### src/rtl/scan_bist_pkg.sv
// Shared types, constants and LFSR step helpers for the logic-BIST sequencer.
package scan_bist_pkg;

    localparam int          LFSR_W        = 16;
    localparam logic [15:0] TAP_MASK      = 16'hB400;
    localparam logic [15:0] SEED_ZERO_SUB = 16'h0001;

    typedef enum logic [2:0] {
        ST_IDLE,
        ST_SHIFT,
        ST_CAPTURE,
        ST_UNLOAD,
        ST_FINISH
    } state_e;

    function automatic logic lfsr_fb(input logic [LFSR_W-1:0] v);
        return ^(v & TAP_MASK);
    endfunction

    function automatic logic [LFSR_W-1:0] lfsr_next(
        input logic [LFSR_W-1:0] v,
        input logic [1:0]        par
    );
        return {v[LFSR_W-2:0], lfsr_fb(v)} ^ {{(LFSR_W-2){1'b0}}, par};
    endfunction

endpackage

### src/rtl/scan_bist_lfsr16.sv
// 16-bit Fibonacci LFSR with 2-bit parallel XOR input; serves as PRPG or MISR.
module scan_lfsr16
    import scan_bist_pkg::*;
(
    input  logic              clk_i,
    input  logic              rst_ni,
    input  logic              en_i,
    input  logic              load_i,
    input  logic [LFSR_W-1:0] load_val_i,
    input  logic [1:0]        par_i,
    output logic [LFSR_W-1:0] q_o
);

    logic [LFSR_W-1:0] lfsr_q;
    logic [LFSR_W-1:0] lfsr_d;

    always_comb begin
        lfsr_d = lfsr_q;
        if (load_i) begin
            lfsr_d = load_val_i;
        end else if (en_i) begin
            lfsr_d = lfsr_next(lfsr_q, par_i);
        end
    end

    always_ff @(posedge clk_i or negedge rst_ni) begin
        if (!rst_ni) begin
            lfsr_q <= '0;
        end else begin
            lfsr_q <= lfsr_d;
        end
    end

    assign q_o = lfsr_q;

endmodule

### src/rtl/scan_bist_controller.sv
// Logic-BIST sequencer: drives two scan chains from a PRPG and compacts
// their scan-out into a MISR signature checked against an expected value.
module scan_bist_controller
    import scan_bist_pkg::*;
#(
    parameter int CHAIN_LEN = 10,
    parameter int NPAT_W    = 8
) (
    input  logic              REFCLK,
    input  logic              RESETN,
    input  logic              START,
    input  logic [NPAT_W-1:0] NUM_PAT,
    input  logic [15:0]       SEED,
    input  logic [15:0]       EXP_SIG,
    input  logic              SO1,
    input  logic              SO2,
    output logic              SE,
    output logic              SI1,
    output logic              SI2,
    output logic              BUSY,
    output logic              DONE,
    output logic              PASS,
    output logic [15:0]       SIGNATURE
);

    localparam int              CNT_W = $clog2(CHAIN_LEN);
    localparam logic [CNT_W-1:0] LAST = CNT_W'(CHAIN_LEN - 1);

    state_e              state_q;
    logic [NPAT_W-1:0]   pat_cnt_q;
    logic [CNT_W-1:0]    shift_cnt_q;
    logic                first_q;
    logic                se_q;
    logic                si1_q;
    logic                si2_q;
    logic                busy_q;
    logic                done_q;
    logic                pass_q;

    logic                start_acc;
    logic                prpg_en;
    logic                misr_en;
    logic [LFSR_W-1:0]   seed_eff;
    logic [LFSR_W-1:0]   prpg_q;
    logic [LFSR_W-1:0]   misr_q;

    assign start_acc = (state_q == ST_IDLE) && START;
    assign seed_eff  = (SEED == '0) ? SEED_ZERO_SUB : SEED;
    assign prpg_en   = (state_q == ST_SHIFT);
    // The first pattern's unload carries no response, so it is not compacted.
    assign misr_en   = ((state_q == ST_SHIFT) && !first_q) ||
                       (state_q == ST_UNLOAD);

    scan_lfsr16 u_prpg (
        .clk_i      (REFCLK),
        .rst_ni     (RESETN),
        .en_i       (prpg_en),
        .load_i     (start_acc),
        .load_val_i (seed_eff),
        .par_i      (2'b00),
        .q_o        (prpg_q)
    );

    scan_lfsr16 u_misr (
        .clk_i      (REFCLK),
        .rst_ni     (RESETN),
        .en_i       (misr_en),
        .load_i     (start_acc),
        .load_val_i ('0),
        .par_i      ({SO2, SO1}),
        .q_o        (misr_q)
    );

    // SI registers track the PRPG value that will be current next cycle.
    always_ff @(posedge REFCLK or negedge RESETN) begin
        if (!RESETN) begin
            state_q     <= ST_IDLE;
            pat_cnt_q   <= '0;
            shift_cnt_q <= '0;
            first_q     <= 1'b0;
            se_q        <= 1'b0;
            si1_q       <= 1'b0;
            si2_q       <= 1'b0;
            busy_q      <= 1'b0;
            done_q      <= 1'b0;
            pass_q      <= 1'b0;
        end else begin
            unique case (state_q)
                ST_IDLE: begin
                    if (START) begin
                        pat_cnt_q   <= NUM_PAT;
                        shift_cnt_q <= '0;
                        first_q     <= 1'b1;
                        busy_q      <= 1'b1;
                        done_q      <= 1'b0;
                        pass_q      <= 1'b0;
                        if (NUM_PAT == '0) begin
                            state_q <= ST_FINISH;
                            se_q    <= 1'b0;
                            si1_q   <= 1'b0;
                            si2_q   <= 1'b0;
                        end else begin
                            state_q <= ST_SHIFT;
                            se_q    <= 1'b1;
                            si1_q   <= seed_eff[0];
                            si2_q   <= seed_eff[8];
                        end
                    end
                end
                ST_SHIFT: begin
                    if (shift_cnt_q == LAST) begin
                        shift_cnt_q <= '0;
                        first_q     <= 1'b0;
                        pat_cnt_q   <= pat_cnt_q - 1'b1;
                        state_q     <= ST_CAPTURE;
                        se_q        <= 1'b0;
                        si1_q       <= 1'b0;
                        si2_q       <= 1'b0;
                    end else begin
                        shift_cnt_q <= shift_cnt_q + 1'b1;
                        si1_q       <= lfsr_fb(prpg_q);
                        si2_q       <= prpg_q[7];
                    end
                end
                ST_CAPTURE: begin
                    se_q <= 1'b1;
                    if (pat_cnt_q != '0) begin
                        state_q <= ST_SHIFT;
                        si1_q   <= prpg_q[0];
                        si2_q   <= prpg_q[8];
                    end else begin
                        state_q <= ST_UNLOAD;
                        si1_q   <= 1'b0;
                        si2_q   <= 1'b0;
                    end
                end
                ST_UNLOAD: begin
                    if (shift_cnt_q == LAST) begin
                        shift_cnt_q <= '0;
                        state_q     <= ST_FINISH;
                        se_q        <= 1'b0;
                    end else begin
                        shift_cnt_q <= shift_cnt_q + 1'b1;
                    end
                end
                ST_FINISH: begin
                    pass_q  <= (misr_q == EXP_SIG);
                    done_q  <= 1'b1;
                    busy_q  <= 1'b0;
                    state_q <= ST_IDLE;
                end
                default: begin
                    state_q <= ST_IDLE;
                end
            endcase
        end
    end

    assign SE        = se_q;
    assign SI1       = si1_q;
    assign SI2       = si2_q;
    assign BUSY      = busy_q;
    assign DONE      = done_q;
    assign PASS      = pass_q;
    assign SIGNATURE = misr_q;

endmodule

### config.mk
export PLATFORM = asap7
export DESIGN_NAME = scan_bist_controller
export DESIGN_NICKNAME = d
export VERILOG_FILES = /design/src/rtl/scan_bist_pkg.sv /design/src/rtl/scan_bist_lfsr16.sv /design/src/rtl/scan_bist_controller.sv
export SDC_FILE = /design/constraint.sdc
export NUM_CORES = 1
export LEC_CHECK = 0
export BUFFER_PORTS_ARGS = -buffer_cell BUFx2_ASAP7_75t_R
export CAP_MARGIN = 40
export CORE_ASPECT_RATIO = 1.25
export CORE_MARGIN = 1.5
export CORE_UTILIZATION = 50
export CORNER = BC
export CTS_CLUSTER_DIAMETER = 10
export DETAILED_ROUTE_END_ITERATION = 8
export HOLD_SLACK_MARGIN = 8.0
export PLACE_DENSITY = 0.77
export SLEW_MARGIN = 5
export SYNTH_ARGS = -nofsm -noshare
export SYNTH_HDL_FRONTEND = slang
export SYNTH_SLANG_ARGS = --single-unit
export TNS_END_PERCENT = 1
### constraint.sdc
# times in ps, capacitances in fF
create_clock -name REFCLK -period 200 [get_ports REFCLK]
set_input_delay 20 -clock REFCLK [delete_from_list [all_inputs] [get_ports REFCLK]]
set_output_delay 20 -clock REFCLK [all_outputs]
set_load 3 [all_outputs]
==> results.py, run 1 <==
metrics = {
    "run_status": {
        "status": "finished, final reports clean",
    },
    "synth": {
        "synth_area_um2": 46.98,
        "yosysTopAreaCell": "DFFASRHQNx1",
        "synth_commonest_cells": "DFFASRHQNx1 (54), INVx1 (48), OAI21x1 (26)",
        "yosysMostFrequentCell": "DFFASRHQNx1",
        "ys_seq_elements": 54,
        "synthTopCellsByArea": "DFFASRHQNx1 (44%), OAI21x1 (6.5%), XNOR2x2 (5.8%)",
        "synth_cell_type_count": 31,
        "async_flop_share_pct": 100.0,
        "synthFlopType": "DFFASRHQNx1",
        "synth_warnings": 1,
        "synth_top_area_share_pct": 43.58,
        "synth.avg_cell_area_um2": 0.1450,
        "synth_sequential_area_ratio_pct": 43.58,
        "netlist_instances": 324,
    },
    "setup_path": {
        "slowest_delay_ps": 53,
        "path_class": "reg -> reg",
        "reg2reg_slack_ps": 3,
        "crit_path_start_kind": "register",
        "setup.worst_path.end_class": "register",
        "crit_arrival_ps": 227,
        "reg2reg_depth": 5,
        "r2r-end": "PASS",
        "cpMaxStageDelayCell": "DFFASRHQNx1",
        "path_max_fanout": 2,
        "cp_cell_sequence": "XNOR2x1 -> OR5x1 -> OR5x1 -> OR5x1 -> OAI21x1",
        "cp_common_cell": "OR5x1",
        "critical_path_required_ps": 230,
        "worstReg2RegStart": "u_misr.q_o[5]",
    },
    "sta": {
        "finalSetupTns_ps": 0,
        "post-route-period-util_pct": 98.68,
        "setup_viol": 0,
        "grt_setup_unrepaired": "false",
        "fmax_mhz": 5067,
        "finClkSkew_ps": 6.578,
        "holdWs_ps": 11.55,
        "hold_viol_final": 0,
        "fin_crit_ps": 197.4,
        "worst_pin_slew_ps": 81.85,
        "relSlewSlack_pct": 74.42,
        "final_max_slew_viol_count": 0,
        "setup_ws_ps": 2.644,
    },
    "global_route": {
        "grt_max_degree": 36,
        "grt_overflow_total": 0,
        "grt_pass1_wl_um": 1722,
        "grt_pass1_vias": 3626,
        "grtUsageTotal_pct": 7.965,
    },
    "floorplan": {
        "core_area_um2": 90.98,
        "die_y_um": 13.84,
        "dieArea_um2": 161.5,
        "start_util_pct": 51.63,
        "die_width_um": 11.67,
        "rows": 39,
        "pin_count": 67,
    },
    "place": {
        "detailed_place_hpwl_um": 776.5,
        "dpl_worst_slack_ps": 11.94,
        "place_congestion": 0.5410,
        "portBuffers": 66,
    },
    "power_and_ir_drop": {
        "switching_share_pct": 43.27,
        "vdd_ir_drop_max_mv": 9.715,
        "p_comb_share_pct": 61.6,
        "power_frac_seq_pct": 31.4,
        "pwr_density_cell_mw_per_mm2": 42240,
        "report.power.total_mw": 2.613,
        "p_leak_nw": 29.91,
        "p_sw_mw": 1.131,
        "internal_power_mw": 1.482,
        "pwr-share-clk_pct": 7.1,
    },
    "detailed_routing": {
        "vias": 3803,
        "first_iter_violations": 122,
        "ant_nets": 0,
        "drc": 0,
        "wl_per_cell_um": 1.805,
        "routed_wl_um": 1063,
        "drt-vias-per-instance": 6.457,
        "drt_pass1_iterations": 4,
    },
    "clock_tree": {
        "numCtsBuffers": 5,
        "cts_tree": "done",
        "cts_root_buf": "BUFx2",
        "cts.sinks": 54,
        "cts.path.max_buffers": 2,
        "cts_max_level": 2,
        "path_clk_slew_ps": 40,
        "insertion_delay_ps": 46,
    },
    "run": {
        "cap_violations": 0,
    },
    "finish": {
        "diodes": 0,
        "seq_area_um2": 20.47,
        "syn2layout_area_growth_pct": 31.66,
        "nets": 555,
        "multiInputGateArea_um2": 22.76,
        "fillCellCount": 481,
        "drive_gt1_share_pct": 39.73,
    },
    "min_path": {
        "min_to": "pat_cnt_q[6]",
        "holdPathStages": 4,
        "hp-start": "NUM_PAT[6]",
        "hold_class": "in -> reg",
    },
}
==> repair_timing <==
item | CTS | global route
setup buffers | 0 | 1
endpoints found under the setup margin | 0 | 5
gates resized for setup | 0 | 3
hold buffers | 54 | 3
hold endpoints to repair | 51 | 3
==> sequential cells by signal (all words and copies together), names as in the netlist <==
signal,flops
BUSY,1
SE,1
u_misr.q_o,16
shift_cnt_q,4
u_prpg.q_o,16
PASS,1
SI2,1
DONE,1
SI1,1
first_q,1
state_q,3
pat_cnt_q,8
==> worst max-delay path, delay by kind of cell (launching register included) <==
| family | cells | cell delay, ps |
|---|---|---|
| simple gates | 3 | 102 |
| flops | 1 | 53 |
| xor+xnor | 1 | 18 |
| compound gates | 1 | 7 |
==> through the flow <==
step	instance area [um^2]	utilization (%)	std cells
2_1_floorplan	49.30	-	377
3_3_place_gp	56.92	62.56	523
3_5_place_dp	56.92	62.56	523
4_1_cts	61.47	67.56	585
5_1_grt	61.85	67.98	589
6_report	61.85	67.98	589
==> cell families (layout without fill, tap and decap cells) <==
| kind of cell | after synthesis | after routing | share of synthesized area, % |
|---|---|---|---|
| AO/OA/AOI/OAI | 92 | 92 | 23.46 |
| XOR/XNOR | 22 | 22 | 7.635 |
| buffers and inverters | 67 | 201 | 7.914 |
| flip-flops | 54 | 54 | 43.58 |
| other | 1 | 54 | 0.09311 |
| AND/OR/NAND/NOR | 88 | 88 | 17.32 |
==> power groups by stage <==
stage | Combinational, mW | Sequential, mW | Clock, mW
detailed placement | 1.56 | 0.834 | 0
floorplan | 1.30 | 0.822 | 0
CTS | 1.59 | 0.822 | 0.189
global placement | 1.55 | 0.830 | 0
finish | 1.61 | 0.820 | 0.184
global route | 1.68 | 0.834 | 0.199
==> routing by layer <==
metal | global-route usage, % | routed length (um) | vias to the layer above | share of wire, %
M6 | 0 | 0 | 0 | 0
M2 | 16.98 | 371 | 2099 | 35
M1 | - | - | 1435 | -
M5 | 2.031 | 34 | 0 | 3.2
M7 | 0 | 0 | - | 0
M4 | 1.883 | 93 | 42 | 8.7
M3 | 17.55 | 564 | 227 | 53
==> final cells by class <==
class                           instances  area share (%)
Sequential cell                        54           33.10
Clock buffer                            5          0.5893
Tap cell                               78           3.678
Tie cell                               54           3.819
Timing Repair Buffer                  144           18.13
Clock inverter                          3          0.4008
Multi-Input combinational cell        202           36.80
Inverter                               49           3.489
==> worst max-delay path by stage <==
stage          cells after the start            from  slack, ps           end
4_1_cts                            7      state_q[2]          3  pat_cnt_q[5]
6_report                           5   u_misr.q_o[5]          3          PASS
3_3_place_gp                       7      state_q[2]         14  pat_cnt_q[5]
5_1_grt                            7      state_q[2]        0.5  pat_cnt_q[5]
2_1_floorplan                      5  u_misr.q_o[13]          8          PASS
3_5_place_dp                       7      state_q[2]         12  pat_cnt_q[5]
==> cell usage in the layout, fill, tap and decap left out, types with 7 or more instances in the layout <==
cell and n:
DFFASRHQNx1 54, AO21x1 9, AOI21x1 7, AO221x1 14
OA211x2 9, TIEHIx1 54, OAI21x1 26, OAI22x1 7
INVx1 48, BUFx2 128, NAND2x1 11, AND3x1 11
OA21x2 12, NOR2x1 15, OR4x1 7, BUFx6f 7
BUFx3 14, OR3x1 24, AND2x2 8, XNOR2x2 17
Note: power is estimated with default switching activity, not from simulation.
==> run 2, diff against run 1 <==
--- a/config.mk
+++ b/config.mk
@@ -14,7 +14,7 @@
 export CTS_CLUSTER_DIAMETER = 10
 export DETAILED_ROUTE_END_ITERATION = 8
 export HOLD_SLACK_MARGIN = 8.0
-export PLACE_DENSITY = 0.77
+export PLACE_DENSITY = 0.74
 export SLEW_MARGIN = 5
 export SYNTH_ARGS = -nofsm -noshare
 export SYNTH_HDL_FRONTEND = slang
==> constraint.sdc (replaced) <==
# times in ps, capacitances in fF
create_clock -name REFCLK -period 240 [get_ports REFCLK]
set_input_delay 24 -clock REFCLK [delete_from_list [all_inputs] [get_ports REFCLK]]
set_output_delay 24 -clock REFCLK [all_outputs]
set_load 3 [all_outputs]
==> results.py, run 2 (synthesized netlist as in run 1, its figures left out) <==
metrics = {
    "setup_path": {
        "slowest_delay_ps": 65,
        "cp_cell_sequence": "XNOR2x1 -> OR5x1 -> OR5x1 -> OR5x1 -> BUFx2 -> OAI21x1",
        "cp_common_cell": "OR5x1",
        "setup.worst_path.end_class": "register",
        "cpMaxStageDelayCell": "DFFASRHQNx1",
        "crit_arrival_ps": 250,
        "path_max_fanout": 5,
        "crit_path_start_kind": "register",
        "path_class": "reg -> reg",
        "critical_path_required_ps": 271,
    },
    "detailed_routing": {
        "routed_wl_um": 1025,
        "drt_pass1_iterations": 4,
        "vias": 3707,
        "ant_nets": 0,
        "drt-vias-per-instance": 6.458,
        "first_iter_violations": 216,
        "drc": 0,
        "wl_per_cell_um": 1.786,
    },
    "finish": {
        "final_common_cell": "BUFx2",
        "drive_gt1_share_pct": 37.70,
        "nets": 540,
        "diodes": 0,
        "syn2layout_area_growth_pct": 29.20,
        "layout_common_cells": "BUFx2 (125), DFFASRHQNx1 (54), TIEHIx1 (54)",
    },
    "clock_tree": {
        "path_clk_slew_ps": 39,
        "numCtsBuffers": 5,
        "cts.path.max_buffers": 2,
        "cts_root_buf": "BUFx2",
        "cts_max_level": 2,
        "insertion_delay_ps": 46,
        "cts_tree": "done",
        "cts.sinks": 54,
    },
    "sta": {
        "setup_ws_ps": 21.71,
        "relSlewSlack_pct": 59.51,
        "grt_setup_unrepaired": "false",
        "hold_viol_final": 0,
        "final_max_slew_viol_count": 0,
        "fin_crit_ps": 218.3,
        "post-route-period-util_pct": 90.96,
        "worst_pin_slew_ps": 129.6,
        "fmax_mhz": 4581,
        "finalSetupTns_ps": 0,
        "finClkSkew_ps": 5.026,
        "setup_viol": 0,
    },
    "floorplan": {
        "pin_count": 67,
        "die_width_um": 11.67,
        "start_util_pct": 51.63,
        "core_area_um2": 90.98,
        "rows": 39,
        "dieArea_um2": 161.5,
        "die_y_um": 13.84,
    },
    "global_route": {
        "grt_overflow_total": 0,
        "grtUsageTotal_pct": 7.677,
        "grt_pass1_vias": 3523,
        "grt_max_degree": 55,
        "grt_pass1_wl_um": 1651,
    },
    "place": {
        "detailed_place_hpwl_um": 742.1,
        "place_congestion": 0.5567,
        "portBuffers": 66,
        "dpl_worst_slack_ps": 36.72,
    },
    "power_and_ir_drop": {
        "pwr-share-clk_pct": 7.7,
        "switching_share_pct": 44.20,
        "power_frac_seq_pct": 33.4,
        "internal_power_mw": 1.176,
        "p_leak_nw": 28.35,
        "vdd_ir_drop_max_mv": 7.937,
        "pwr_density_cell_mw_per_mm2": 34710,
        "p_comb_share_pct": 58.9,
        "p_sw_uw": 931.2,
    },
    "run": {
        "cap_violations": 0,
    },
    "min_path": {
        "hold_class": "in -> reg",
    },
    "run_status": {
        "status": "finished, final reports clean",
    },
}
## run 2: cell count changes in the layout (fill, tap and decap cells not counted), sizes merged
cell     change
BUF         -15
CKINVDC      +1
INV          -1
## run 2: timing repair
action | CTS | global route
resized for setup | 0 | 0
hold buffers | 46 | 8
hold endpoints to repair | 28 | 22
setup buffers | 0 | 0
## run 2: through the flow
| step | area [um^2] | hold WS [ps] | power [mW] | instances | utilization (%) |
|---|---|---|---|---|---|
| 6_report | 60.70 | 12.06 | 2.107 | 574 | 66.71 |
| 5_1_grt | 60.70 | 9.590 | 2.184 | 574 | 66.71 |
| 4_1_cts | 59.79 | 8.692 | 2.103 | 565 | 65.72 |
| 3_5_place_dp | 55.58 | 38.19 | 1.931 | 511 | 61.09 |
| 3_3_place_gp | 55.58 | 38.04 | 1.917 | 511 | 61.09 |
| 2_1_floorplan | 49.30 | 7.097 | 1.765 | 377 | - |
## run 2: final cells by class
cell class,count,area [um^2]
fillers,496,30.28
multi-input cells,202,22.74
flip-flops and latches,54,20.47
repair buffers,129,9.827
tie cells,54,2.362
well taps,78,2.274
inverters,49,2.158
clock inverters,3,0.4957
clock buffers,5,0.3645
## run 2: routing by layer
| metal | up-vias | wire (um) | track usage [%] | share of wire, % |
|---|---|---|---|---|
| M5 | 0 | 44 | 2.608 | 4.3 |
| M2 | 2010 | 352 | 16.16 | 34 |
| M7 | - | 0 | 0 | 0 |
| M6 | 0 | 0 | 0 | 0 |
| M1 | 1406 | - | - | - |
| M3 | 251 | 537 | 16.45 | 52 |
| M4 | 40 | 90 | 2.031 | 8.8 |
## run 2: path summary, 6_finish.rpt
check | endpoint | depth (start not counted) | slack, ps | start
hold reg to reg | BUSY | 1 | 38 | BUSY
max in group asynchronous | u_prpg.q_o[8] | 5 | 189 | RESETN
setup reg to reg | PASS | 6 | 22 | u_misr.q_o[13]
hold / removal | pat_cnt_q[3] | 5 | 12 | NUM_PAT[3]
setup / recovery | PASS | 6 | 22 | u_misr.q_o[13]
min in group asynchronous | u_misr.q_o[14] | 5 | 18 | RESETN
## run 2: worst max-delay path: cells and delay by family, from the launching register on
kind	cells	cell delay [ps]
flip-flops	1	65
AO/OA/AOI/OAI	1	5
AND/OR/NAND/NOR	3	97
buffers and inverters	1	15
XOR/XNOR	1	21
## run 2: power by group through the flow
stage	logic, mW	registers [mW]	clock network, mW
floorplan	1.08	0.685	0
global placement	1.20	0.712	0
detailed placement	1.22	0.714	0
CTS	1.24	0.704	0.163
global route	1.29	0.716	0.174
finish	1.24	0.704	0.162
